$ cat src/rtl/keypad_pkg.sv
// keypad_pkg: shared definitions for the 4x4 hex keypad entry path.
//   state_t      - scan FSM states (SCAN, DEBOUNCE, HELD)
//   ROW_RESET    - row drive after reset (row 0 driven low)
//   KEY_MAP      - 16 nibbles indexed by {row, col}
//   key_lookup   - hex code of the key at (row, col)
//   row_index    - row number from the active-low one-hot row drive
//   decode_cols  - {hit, col} for a single low column, hit=0 otherwise
package keypad_pkg;

  typedef enum logic [1:0] {
    SCAN     = 2'd0,
    DEBOUNCE = 2'd1,
    HELD     = 2'd2
  } state_t;

  localparam logic [3:0] ROW_RESET = 4'b1110;

  // Nibble {row,col} holds the legend of that key:
  //   r0: 1 2 3 A   r1: 4 5 6 B   r2: 7 8 9 C   r3: E 0 F D
  localparam logic [63:0] KEY_MAP = 64'hDF0E_C987_B654_A321;

  function automatic logic [3:0] key_lookup(input logic [1:0] r, input logic [1:0] c);
    logic [5:0] base;
    base = {r, c, 2'b00};
    return KEY_MAP[base +: 4];
  endfunction

  function automatic logic [1:0] row_index(input logic [3:0] rows);
    logic [1:0] idx;
    case (rows)
      4'b1110: idx = 2'd0;
      4'b1101: idx = 2'd1;
      4'b1011: idx = 2'd2;
      4'b0111: idx = 2'd3;
      default: idx = 2'd0;
    endcase
    return idx;
  endfunction

  // Exactly one low column is a hit; none or several low columns are "no key".
  function automatic logic [2:0] decode_cols(input logic [3:0] cols);
    logic [2:0] res;
    case (cols)
      4'b1110: res = 3'b100;
      4'b1101: res = 3'b101;
      4'b1011: res = 3'b110;
      4'b0111: res = 3'b111;
      default: res = 3'b000;
    endcase
    return res;
  endfunction

endpackage

$ cat src/rtl/keypad_entry_scan_tick.sv
// scan_tick: free-running divider emitting a one-cycle tick every DIVIDE
// clocks. The first tick appears DIVIDE cycles after reset is released.
//   clk  - system clock
//   rst  - asynchronous active-high reset
//   tick - single-cycle pulse
module scan_tick #(
  parameter int DIVIDE = 4
) (
  input  logic clk,
  input  logic rst,
  output logic tick
);

  localparam int CW = (DIVIDE > 1) ? $clog2(DIVIDE) : 1;
  localparam logic [CW-1:0] LAST = CW'(DIVIDE - 1);

  logic [CW-1:0] cnt;

  always_ff @(posedge clk or posedge rst) begin
    if (rst) begin
      cnt  <= '0;
      tick <= 1'b0;
    end else if (cnt == LAST) begin
      cnt  <= '0;
      tick <= 1'b1;
    end else begin
      cnt  <= cnt + CW'(1);
      tick <= 1'b0;
    end
  end

endmodule

$ cat src/rtl/keypad_entry.sv
// keypad_entry: scans a 4x4 active-low hex keypad, debounces presses and
// releases, and shifts each accepted digit into a 16-bit value.
//   clk        - system clock
//   rst        - asynchronous active-high reset
//   col_in     - keypad columns, active-low, asynchronous to clk
//   clear      - synchronous pulse, zeroes value
//   row_select - keypad rows, active-low, exactly one low
//   value      - entered digits, newest in [3:0]
//   key_code   - code of the last accepted key
//   key_valid  - one-cycle pulse per accepted key
module keypad_entry
  import keypad_pkg::*;
#(
  parameter int CLOCK_SPEED    = 100000000,
  parameter int SCAN_HZ        = 1000,
  parameter int DEBOUNCE_TICKS = 4
) (
  input  logic        clk,
  input  logic        rst,
  input  logic [3:0]  col_in,
  input  logic        clear,
  output logic [3:0]  row_select,
  output logic [15:0] value,
  output logic [3:0]  key_code,
  output logic        key_valid
);

  localparam int TP    = CLOCK_SPEED / SCAN_HZ;
  localparam int CNT_W = $clog2(DEBOUNCE_TICKS + 1);
  localparam logic [CNT_W-1:0] DB_LAST = CNT_W'(DEBOUNCE_TICKS - 1);

  logic [3:0]       col_p0;
  logic [3:0]       col_p1;
  logic             tick;
  state_t           state;
  logic [1:0]       lat_row;
  logic [1:0]       lat_col;
  logic [CNT_W-1:0] db_cnt;

  logic [2:0] hit_info;
  logic       hit;
  logic [1:0] hit_col;
  logic       same_hit;
  logic       accept;
  logic [3:0] accept_code;

  scan_tick #(.DIVIDE(TP)) u_scan_tick (
    .clk  (clk),
    .rst  (rst),
    .tick (tick)
  );

  // Stage p0/p1: two-flop synchroniser; idle level is all ones.
  always_ff @(posedge clk or posedge rst) begin
    if (rst) begin
      col_p0 <= 4'hF;
      col_p1 <= 4'hF;
    end else begin
      col_p0 <= col_in;
      col_p1 <= col_p0;
    end
  end

  always_comb begin
    hit_info    = decode_cols(col_p1);
    hit         = hit_info[2];
    hit_col     = hit_info[1:0];
    same_hit    = hit && (hit_col == lat_col);
    accept      = tick && (state == DEBOUNCE) && same_hit && (db_cnt == DB_LAST);
    accept_code = key_lookup(lat_row, lat_col);
  end

  always_ff @(posedge clk or posedge rst) begin
    if (rst) begin
      state      <= SCAN;
      row_select <= ROW_RESET;
      lat_row    <= 2'd0;
      lat_col    <= 2'd0;
      db_cnt     <= '0;
      value      <= 16'h0000;
      key_code   <= 4'h0;
      key_valid  <= 1'b0;
    end else begin
      key_valid <= 1'b0;

      // A clear that lands with a new key keeps only that key; a clear in the
      // key_valid cycle likewise keeps the digit that was just entered.
      if (accept) begin
        value <= clear ? {12'h000, accept_code} : {value[11:0], accept_code};
      end else if (clear) begin
        value <= key_valid ? {12'h000, key_code} : 16'h0000;
      end

      if (tick) begin
        case (state)
          SCAN: begin
            if (hit) begin
              lat_row <= row_index(row_select);
              lat_col <= hit_col;
              db_cnt  <= CNT_W'(1);
              state   <= DEBOUNCE;
            end else begin
              row_select <= {row_select[2:0], row_select[3]};
            end
          end
          DEBOUNCE: begin
            if (accept) begin
              key_valid <= 1'b1;
              key_code  <= accept_code;
              db_cnt    <= '0;
              state     <= HELD;
            end else if (same_hit) begin
              db_cnt <= db_cnt + CNT_W'(1);
            end else begin
              db_cnt     <= '0;
              state      <= SCAN;
              row_select <= {row_select[2:0], row_select[3]};
            end
          end
          HELD: begin
            // Only a fully released row counts; anything else restarts the count,
            // so a second key pressed here is ignored until full release.
            if (col_p1 == 4'hF) begin
              if (db_cnt == DB_LAST) begin
                db_cnt     <= '0;
                state      <= SCAN;
                row_select <= {row_select[2:0], row_select[3]};
              end else begin
                db_cnt <= db_cnt + CNT_W'(1);
              end
            end else begin
              db_cnt <= '0;
            end
          end
          default: begin
            db_cnt <= '0;
            state  <= SCAN;
          end
        endcase
      end
    end
  end

endmodule

$ cat config.mk
export PLATFORM = ihp-sg13g2
export DESIGN_NAME = keypad_entry
export DESIGN_NICKNAME = d
export VERILOG_FILES = /design/src/rtl/keypad_pkg.sv /design/src/rtl/keypad_entry_scan_tick.sv /design/src/rtl/keypad_entry.sv
export SDC_FILE = /design/constraint.sdc
export NUM_CORES = 1
export LEC_CHECK = 0
export ABC_AREA = 1
export BUFFER_PORTS_ARGS = -buffer_cell sg13g2_buf_2
export CORE_ASPECT_RATIO = 0.5
export CORE_UTILIZATION = 40
export CTS_CLUSTER_DIAMETER = 150
export CTS_CLUSTER_SIZE = 6
export DETAILED_ROUTE_END_ITERATION = 16
export SYNTH_ARGS = -nofsm -noshare
export SYNTH_HDL_FRONTEND = slang
export SYNTH_SLANG_ARGS = --single-unit
$ cat constraint.sdc
create_clock -name clk -period 2 [get_ports clk]
set_input_delay 0.4 -clock clk [delete_from_list [all_inputs] [get_ports clk]]
set_output_delay 0.4 -clock clk [all_outputs]
set_load 0.02 [all_outputs]
$ cat ihp-sg13g2_excerpts/config.mk
# From ihp-sg13g2/config.mk (excerpt)
# A value set with ?= is a default, which the design's own settings replace.
export DONT_USE_CELLS += \
sg13g2_lgcp_1 \
sg13g2_sighold \
sg13g2_slgcp_1 \
sg13g2_dfrbp_2
export IO_PLACER_V ?= Metal2
export IO_PLACER_H ?= Metal3
export CORE_MARGIN ?= 17.5
export PLACE_DENSITY ?= 0.65
export MIN_ROUTING_LAYER    ?= Metal2
export MAX_ROUTING_LAYER    ?= Metal5
$ cat ihp-sg13g2_excerpts/tech.lef
# From ihp-sg13g2/lef/sg13g2_tech.lef (excerpt)
LAYER Metal2
  TYPE ROUTING ;
  DIRECTION VERTICAL ;
  PITCH 0.48 ;
  WIDTH 0.20 ;
END Metal2
LAYER Metal3
  TYPE ROUTING ;
  DIRECTION HORIZONTAL ;
  PITCH 0.42 ;
  WIDTH 0.20 ;
END Metal3
LAYER Metal4
  TYPE ROUTING ;
  DIRECTION VERTICAL ;
  PITCH 0.48 ;
  WIDTH 0.20 ;
END Metal4
LAYER Metal5
  TYPE ROUTING ;
  DIRECTION HORIZONTAL ;
  PITCH 0.42 ;
  WIDTH 0.20 ;
END Metal5
# From ihp-sg13g2/lef/sg13g2_stdcell.lef (excerpt)
SITE CoreSite
  CLASS CORE ;
  SIZE 0.48 BY 3.78 ;
END CoreSite
$ cat ihp-sg13g2_excerpts/setRC.tcl
# From ihp-sg13g2/setRC.tcl (excerpt)
# kohm/um and pF/um, for estimates until the routed wires are extracted.
set_layer_rc -layer Metal2 -resistance 2.53519E-03 -capacitance 1.69121E-04
set_layer_rc -layer Metal3 -resistance 1.54329E-03 -capacitance 1.82832E-04
set_layer_rc -layer Metal4 -resistance 6.31424E-04 -capacitance 1.66454E-04
set_layer_rc -layer Metal5 -resistance 6.84051E-04 -capacitance 8.57431E-05
set_wire_rc -signal -resistance 2.07259E-03 -capacitance 1.73072E-04
set_wire_rc -clock -resistance 2.48603E-03 -capacitance 1.44812E-04
$ cat ihp-sg13g2_excerpts/cells.lib
/* Excerpt of the cell library that the flow read, with its values unchanged. It holds, for a
   selection of cell families, the type with the most total area after synthesis. It also covers
   part of the worst setup path after synthesis. Some of that path's arcs have their delay table, in
   full. Further tables are examples, with their first few index points only. Everything else is
   left out. */
/* ihp-sg13g2/lib/sg13g2_stdcell_typ_1p20V_25C.lib */
library (sg13g2_stdcell_typ_1p20V_25C) {
  delay_model : table_lookup;
  capacitive_load_unit (1,pf);
  leakage_power_unit : "1pW";
  time_unit : "1ns";
  voltage_unit : "1V";
  input_threshold_pct_fall : 50;
  input_threshold_pct_rise : 50;
  nom_temperature : 25;
  nom_voltage : 1.2;
  output_threshold_pct_fall : 50;
  output_threshold_pct_rise : 50;
  slew_lower_threshold_pct_fall : 20;
  slew_lower_threshold_pct_rise : 20;
  slew_upper_threshold_pct_fall : 80;
  slew_upper_threshold_pct_rise : 80;
  operating_conditions (sg13g2_stdcell_typ_1p20V_25C) {
    process : 1;
    temperature : 25;
    voltage : 1.2;
  }
  lu_table_template (TIMING_DELAY_7x7ds1) {
    variable_1 : input_net_transition;
    variable_2 : total_output_net_capacitance;
  }
  power_lut_template (passive_POWER_7x1ds1) {
    variable_1 : input_transition_time;
  }
  cell (sg13g2_dfrbpq_1) {
    area : 48.9888;
    cell_leakage_power : 510.516;
    pin (Q) {
      direction : "output";
      function : "IQ";
      timing () {
        related_pin : "CLK";
        timing_sense : non_unate;
        timing_type : rising_edge;
        cell_rise (TIMING_DELAY_7x7ds1) {
          index_1 ("0.0186, 0.0966, 0.174, 0.3294, 0.6408, 1.263, 2.5074");
          index_2 ("0.001, 0.0234, 0.039, 0.0648, 0.108, 0.18, 0.3");
          values ( \
            "0.156312, 0.221556, 0.264872, 0.336742, 0.456284, 0.655461, 0.98727", \
            "0.193883, 0.259702, 0.303134, 0.374646, 0.494267, 0.693571, 1.02603", \
            "0.219552, 0.28525, 0.328671, 0.400172, 0.519756, 0.718981, 1.05283", \
            "0.258003, 0.323679, 0.367198, 0.438686, 0.558207, 0.75734, 1.0894", \
            "0.313349, 0.378983, 0.422406, 0.494019, 0.613563, 0.812697, 1.14462", \
            "0.389671, 0.455303, 0.498808, 0.570266, 0.689911, 0.889149, 1.22102", \
            "0.492522, 0.55849, 0.601935, 0.673454, 0.793027, 0.992345, 1.32417" \
          );
        }
      }
    }
    pin (CLK) {
      direction : "input";
      capacitance : 0.00276968;
      rise_capacitance : 0.00296935;
      fall_capacitance : 0.00253673;
      internal_power () {
        rise_power (passive_POWER_7x1ds1) {
          index_1 ("0.0186, 0.0966");
          values ( \
            "0.0110468, 0.0106605" \
          );
        }
      }
    }
    pin (D) {
      direction : "input";
      capacitance : 0.00141962;
      rise_capacitance : 0.00140953;
      fall_capacitance : 0.00142972;
    }
    pin (RESET_B) {
      direction : "input";
      capacitance : 0.00508666;
      rise_capacitance : 0.00509659;
      fall_capacitance : 0.00507838;
    }
    ff (IQ,IQN) {
      clear : "RESET_B'";
      clocked_on : "CLK";
      next_state : "D";
    }
  }
  cell (sg13g2_inv_1) {
    area : 5.4432;
    cell_leakage_power : 63.0032;
    pin (Y) {
      direction : "output";
      function : "!(A)";
    }
    pin (A) {
      direction : "input";
      capacitance : 0.00286745;
      rise_capacitance : 0.0029192;
      fall_capacitance : 0.00281571;
    }
  }
  cell (sg13g2_nand2b_2) {
    area : 14.5152;
    pin (Y) {
      direction : "output";
      function : "!(!A_N*B)";
      timing () {
        related_pin : "B";
        timing_sense : negative_unate;
        timing_type : combinational;
        cell_rise (TIMING_DELAY_7x7ds1) {
          index_1 ("0.0186, 0.0966, 0.174, 0.3294, 0.6408, 1.263, 2.5074");
          index_2 ("0.001, 0.0468, 0.078, 0.1296, 0.216, 0.36, 0.6");
          values ( \
            "0.0202435, 0.0865096, 0.129812, 0.201265, 0.320846, 0.520404, 0.852267", \
            "0.0386663, 0.129232, 0.174052, 0.245891, 0.36561, 0.564777, 0.897035", \
            "0.0476274, 0.162803, 0.213004, 0.287592, 0.407751, 0.60722, 0.939566", \
            "0.0583071, 0.215122, 0.278341, 0.36516, 0.493253, 0.695358, 1.02753", \
            "0.0696699, 0.29076, 0.37596, 0.489502, 0.644076, 0.865425, 1.2064", \
            "0.0788589, 0.387043, 0.50979, 0.664964, 0.869806, 1.14435, 1.532", \
            "0.0788599, 0.503476, 0.67855, 0.903463, 1.19085, 1.56368, 2.05773" \
          );
        }
      }
    }
    pin (A_N) {
      direction : "input";
      capacitance : 0.00219968;
      rise_capacitance : 0.00223209;
      fall_capacitance : 0.00216728;
    }
    pin (B) {
      direction : "input";
      capacitance : 0.00561566;
      rise_capacitance : 0.00570838;
      fall_capacitance : 0.00552294;
    }
  }
  cell (sg13g2_nand3_1) {
    area : 9.072;
    cell_leakage_power : 87.1848;
    pin (Y) {
      direction : "output";
      function : "!(A*B*C)";
    }
    pin (A) {
      direction : "input";
      capacitance : 0.00287977;
      rise_capacitance : 0.00291574;
      fall_capacitance : 0.0028438;
    }
    pin (B) {
      direction : "input";
      capacitance : 0.00300949;
      rise_capacitance : 0.00311491;
      fall_capacitance : 0.00290407;
    }
    pin (C) {
      direction : "input";
      capacitance : 0.00297917;
      rise_capacitance : 0.00310025;
      fall_capacitance : 0.00285809;
    }
  }
  cell (sg13g2_nor3_2) {
    area : 16.3296;
    pin (Y) {
      direction : "output";
      function : "!(A+B+C)";
      timing () {
        related_pin : "C";
        timing_sense : negative_unate;
        timing_type : combinational;
        cell_rise (TIMING_DELAY_7x7ds1) {
          index_1 ("0.0186, 0.0966, 0.174, 0.3294, 0.6408, 1.263, 2.5074");
          index_2 ("0.001, 0.0468, 0.078, 0.1296, 0.216, 0.36, 0.6");
          values ( \
            "0.0462979, 0.253526, 0.390759, 0.617562, 0.997037, 1.62928, 2.68308", \
            "0.0695274, 0.282839, 0.420789, 0.648393, 1.02916, 1.66096, 2.71514", \
            "0.0837911, 0.313448, 0.451341, 0.678827, 1.05892, 1.69223, 2.74592", \
            "0.103388, 0.372808, 0.514885, 0.74282, 1.1224, 1.75539, 2.80949", \
            "0.131708, 0.469908, 0.631673, 0.872589, 1.25616, 1.88833, 2.94145", \
            "0.171893, 0.606864, 0.806901, 1.08925, 1.50625, 2.1514, 3.20189", \
            "0.229713, 0.794729, 1.05377, 1.40776, 1.91268, 2.63493, 3.73142" \
          );
        }
      }
    }
    pin (A) {
      direction : "input";
      capacitance : 0.00575969;
      rise_capacitance : 0.00569391;
      fall_capacitance : 0.00582547;
    }
    pin (B) {
      direction : "input";
      capacitance : 0.0057518;
      rise_capacitance : 0.00575015;
      fall_capacitance : 0.00575344;
    }
    pin (C) {
      direction : "input";
      capacitance : 0.00557185;
      rise_capacitance : 0.00574315;
      fall_capacitance : 0.00540054;
    }
  }
  cell (sg13g2_o21ai_1) {
    area : 9.072;
    cell_leakage_power : 126.64;
    pin (Y) {
      direction : "output";
      function : "!((A1+A2)*B1)";
    }
    pin (A1) {
      direction : "input";
      capacitance : 0.00337155;
      rise_capacitance : 0.00346418;
      fall_capacitance : 0.00327892;
    }
    pin (A2) {
      direction : "input";
      capacitance : 0.0033406;
      rise_capacitance : 0.00352754;
      fall_capacitance : 0.00315366;
    }
    pin (B1) {
      direction : "input";
      capacitance : 0.00320963;
      rise_capacitance : 0.00329962;
      fall_capacitance : 0.00311964;
    }
  }
}
* Cells and area after synthesis, for the excerpt's cell types
** Instances and area
- dfrbpq_1 :: count 60, area of all instances 2939.3 µm²
- inv_1 :: count 55, area of all instances 299.4 µm²
- o21ai_1 :: count 26, area of all instances 235.9 µm²
- nand3_1 :: count 21, area of all instances 190.5 µm²
- nor3_2 :: count 3, area of all instances 49.0 µm²
- nand2b_2 :: count 1, area of all instances 14.5 µm²
- types not in the excerpt (21) :: count 130, area of all instances 1217.4 µm²
- all cells :: count 296, area of all instances 4946.0 µm²

* Slew, load and delay along the worst setup path after synthesis
Ideal clock, no wire load.
** Launch
- Path type :: reg2reg
- Launch clock arrival :: 0.0000 ns
** Arcs
- dfrbpq_1 :: timing arc CLK -> Q, transitions rise -> rise, slew at the input 0.0000 ns, fanout 3, load 0.0141 pF, arc delay 0.1854 ns, output arrival 0.1854 ns
- nand2_2 :: timing arc B -> Y, transitions rise -> fall, slew at the input 0.0674 ns, fanout 3, load 0.0136 pF, arc delay 0.0782 ns, output arrival 0.2636 ns
- nor3_2 :: timing arc C -> Y, transitions fall -> rise, slew at the input 0.0582 ns, fanout 4, load 0.0140 pF, arc delay 0.1180 ns, output arrival 0.3816 ns
- nand4_1 :: timing arc A -> Y, transitions rise -> fall, slew at the input 0.1274 ns, fanout 3, load 0.0108 pF, arc delay 0.1746 ns, output arrival 0.5561 ns
- nor3_2 :: timing arc C -> Y, transitions fall -> rise, slew at the input 0.1641 ns, fanout 4, load 0.0118 pF, arc delay 0.1358 ns, output arrival 0.6919 ns
- nand4_1 :: timing arc A -> Y, transitions rise -> fall, slew at the input 0.1286 ns, fanout 4, load 0.0159 pF, arc delay 0.2185 ns, output arrival 0.9104 ns
- nor3_2 :: timing arc C -> Y, transitions fall -> rise, slew at the input 0.2140 ns, fanout 4, load 0.0146 pF, arc delay 0.1600 ns, output arrival 1.0704 ns
- nand2_2 :: timing arc A -> Y, transitions rise -> fall, slew at the input 0.1511 ns, fanout 2, load 0.0084 pF, arc delay 0.0792 ns, output arrival 1.1496 ns
- nand2b_2 :: timing arc B -> Y, transitions fall -> rise, slew at the input 0.0591 ns, fanout 1, load 0.0027 pF, arc delay 0.0328 ns, output arrival 1.1824 ns
- nor2b_2 :: timing arc B_N -> Y, transitions rise -> rise, slew at the input 0.0252 ns, fanout 1, load 0.0014 pF, arc delay 0.0830 ns, output arrival 1.2654 ns
** At the end point
- Arrival :: 1.2654 ns
- Required time :: 1.8811 ns
- Slack :: 0.6158 ns

==> impl_results.md <==
* Reg power frac at approximately 49%
* Fin crit period at about 1.7 ns
* Power per cell area at approximately 540 nW/um^2
* Post-route cell area at about 6000 sq um
* Worst Hold Slack at around 0.19 ns
* Total GRT Usage at approximately 5.3%
* Die ar. at between 20000 and 25000 sq um
* Startpoint Class: register
* Most used DFF post-synth: dfrbpq_1
* Total grt overflow at 0
* Via/cell ratio at about 5.8
* Share of cells above drive strength 1 at between 15 and 20%
* Vias in the first global route at between 2k and 2.5k
* Routed wire length at between 7000 and 8000 microns
* CP arrival at between 1.5 and 2 ns
* Leakage at between 400 and 500 nW
* Setup TNS at 0 ns
* Max Transition Viols Final at 0
* WS Path Type: reg2reg
* Starting Density at approximately two fifths
* Clock transition at path regs at approximately 0.030 ns
* Clock skew at roughly 0.011 ns
* P_sw at 0.000469 W
* Antenna Nets Post-Route at 0
* Count leader, synth: dfrbpq_1
* Yosys cell types at 27
* Final worst path period share at roughly 85%
* # Taps at 0
* Worst-Margin Slew at 0.414 ns
* Worst reg2reg startpoint: col_p1[3]$_DFF_PP1_
* Final nets at between 300 and 400
* Syn nets at between 300 and 400
* FMAX at between 0.5 and 0.6 GHz
* Clock power frac at between 40% and 50%
* Synth top area share at 59.4%
* CP max FO at 8
* Row cnt at 20
* RSZ-0062 raised after global routing: no
* # IOs at 32
* Post-synthesis register bit count at 60
* VDD IR max at between 4000 and 5000 uV
* Initial DRC count at between 100 and 150
* # Max-Cap Violations at 0
* Vias at 2084
* Number of H-tree levels at 4
* Largest net degree at the start of global routing at 17
* Clock latency on the worst-skew pair at slightly below 0.3 ns
* Cell Area, Synth at 4950 sq um
* Drt pass-1 iters at 4
* Max-fanout violation count at 1
* CP cell instances: nor2_1 > nand3b_1 > nand2_1 > nand3_1 > nor2_1 > nand2_1 > nor2b_2 > inv_2 > nand2_2 > buf_1 > buf_1 > o21ai_1
* Core area at 11900 sq um
* Antenna violations before repair at 0
* Port Buf Inserts at 31
* CP top delay family: simple AND/OR/NAND/NOR gates
* Setup-failing EPs final at 0
* WL/cell at ~21 microns
* Hold crit path type: reg2reg
* Slowest cell on the critical path: dfrbpq_1
* Num Clock Sinks at 60
* Total CTS buffers at 17
* Worst path bufs/invs at 3
* Post-synth top cells: dfrbpq_1 (60), inv_1 (55), o21ai_1 (26), nand2_1 (23), nor2_1 (23)
* Sequential fraction of the synthesis area at roughly three fifths
* Post-route DRC at 0
* Worst setup startpoint: col_p1[3]$_DFF_PP1_
* CTS tree: done
* First-pass GRT wire length at about 13000 microns
* CP peak stage delay at approximately 0.20 ns
* DP HPWL at 5660 microns
* Area growth from synthesis to layout at 22.7%
* Headroom to the max-slew limit at around 83%
* Syn Inst Count at just under 300
* Area leader, netlist: dfrbpq_1
* Dpl cell area at between 5000 and 6000 sq um
* Dominant cells by area after synthesis: dfrbpq_1 (59%), inv_1 (6.1%), o21ai_1 (4.8%), nand3_1 (3.9%), nand2_1 (3.4%)
* Height of the die at 114 microns
* Sw Share at between 10 and 15%
* Ys Warns at 1
* Syn avg cell area at approximately 17 sq um
* Logic pwr share at approximately 1.3%
* Fill cells at roughly 650
* GPL Wtd Cong at around 0.44
* Violated checks: fanout limit
* Final hold violations at 0
* Clock buffer depth at 2
* # diodes at 0
* Power Internal at approximately 0.0028 W
* CP Capture Type: register
* HP Start: col_p0[1]$_DFF_PP1_
* Clock root cell: buf_8
* Outcome: finished, violations left
* Die width at between 150 and 200 microns
* Req. time, crit path at roughly 2.2 ns
[cell type report]
type | instances | area, sq um | area share [%]
sequential | 60 | 2940 | 48.4
multi-input combinational | 174 | 1650 | 27.1
clock buffer | 17 | 749 | 12.3
timing repair buffer | 48 | 405 | 6.67
inverter | 56 | 307 | 5.05
clock inverter | 4 | 21.8 | 0.359
[worst paths after layout]
| kind | endpoint | slack, ns | cells past startpoint |
|---|---|---|---|
| min | col_p1[1]$_DFF_PP1_ | 0.19 | 0 |
| max in group asynchronous | u_scan_tick.cnt[13]$_DFF_PP0_ | 1.11 | 4 |
| max | value[8]$_DFFE_PP0P_ | 0.30 | 12 |
| min in group asynchronous | lat_row[0]$_DFFE_PP0P_ | 0.35 | 2 |
| min reg2reg | col_p1[1]$_DFF_PP1_ | 0.19 | 0 |
| max reg2reg | value[8]$_DFFE_PP0P_ | 0.30 | 12 |
[worst reg2reg max path, stage by stage, from the launching register on]
cell and delay, ns:
dfrbpq_1 0.20, nor2_1 0.09, nand3b_1 0.20, nand2_1 0.08, nand3_1 0.07, nor2_1 0.07, nand2_1 0.12, nor2b_2 0.15
inv_2 0.11, nand2_2 0.10, buf_1 0.17, buf_1 0.15, o21ai_1 0.08
[routing by layer]
metal | track usage (%) | wire length [microns] | vias to the layer above
Metal2 | 13.8 | 4320 | 935
Metal3 | 8.05 | 3230 | 16
Metal4 | 0 | 66 | 0
Metal1 | - | - | 1133
Metal5 | 0 | 0 | -
[per-stage QoR]
step                power (W)  setup slack, ns  std cells  util, %
floorplan             0.00167            0.340        296        -
detailed placement    0.00168            0.193        338     44.6
finish                0.00330            0.303        359     51.1
global route          0.00339           0.0569        359     51.1
global placement      0.00168            0.330        338     44.6
CTS                   0.00333            0.176        359     51.1
[registers in the layout, indices dropped and copies added, names as in the netlist, 3 cells and up]
| name | flops |
|---|---|
| col_p0 | 4 |
| col_p1 | 4 |
| db_cnt | 3 |
| key_code | 4 |
| row_select | 4 |
| u_scan_tick.cnt | 17 |
| value | 16 |
[cells in the final DEF (no fill, tap or decap), types with 8 or more instances in the layout]
cell type,netlist,final
nor2b_1,9,8
buf_1,2,17
dfrbpq_1,60,60
nand3_1,21,21
nor3_1,15,15
buf_16,0,16
nand4_1,8,8
a21oi_1,14,14
o21ai_1,26,26
buf_2,3,31
inv_1,55,59
xnor2_1,8,8
nor2_1,23,23
nand2_1,23,23
[cell families after synthesis]
kind of cell           share of synthesized area (%)
buffers and inverters                           7.34
flip-flops                                      59.4
AO/OA/AOI/OAI                                   9.57
AND/OR/NAND/NOR                                 20.4
XOR/XNOR                                        3.23
[power by group through the flow]
stage	registers (W)	clock network, W	logic, W
CTS	0.00163	0.00166	0.0000449
global placement	0.00164	0	0.0000438
global route	0.00162	0.00171	0.0000502
finish	0.00163	0.00163	0.0000443
detailed placement	0.00164	0	0.0000446
floorplan	0.00164	0	0.0000256
[repair_timing]
action	in CTS	in global routing
setup buffers	0	0
gates resized for setup	0	1
hold buffers	0	0
endpoints found under the setup margin	0	8
Power figures use the tool's default switching activity.
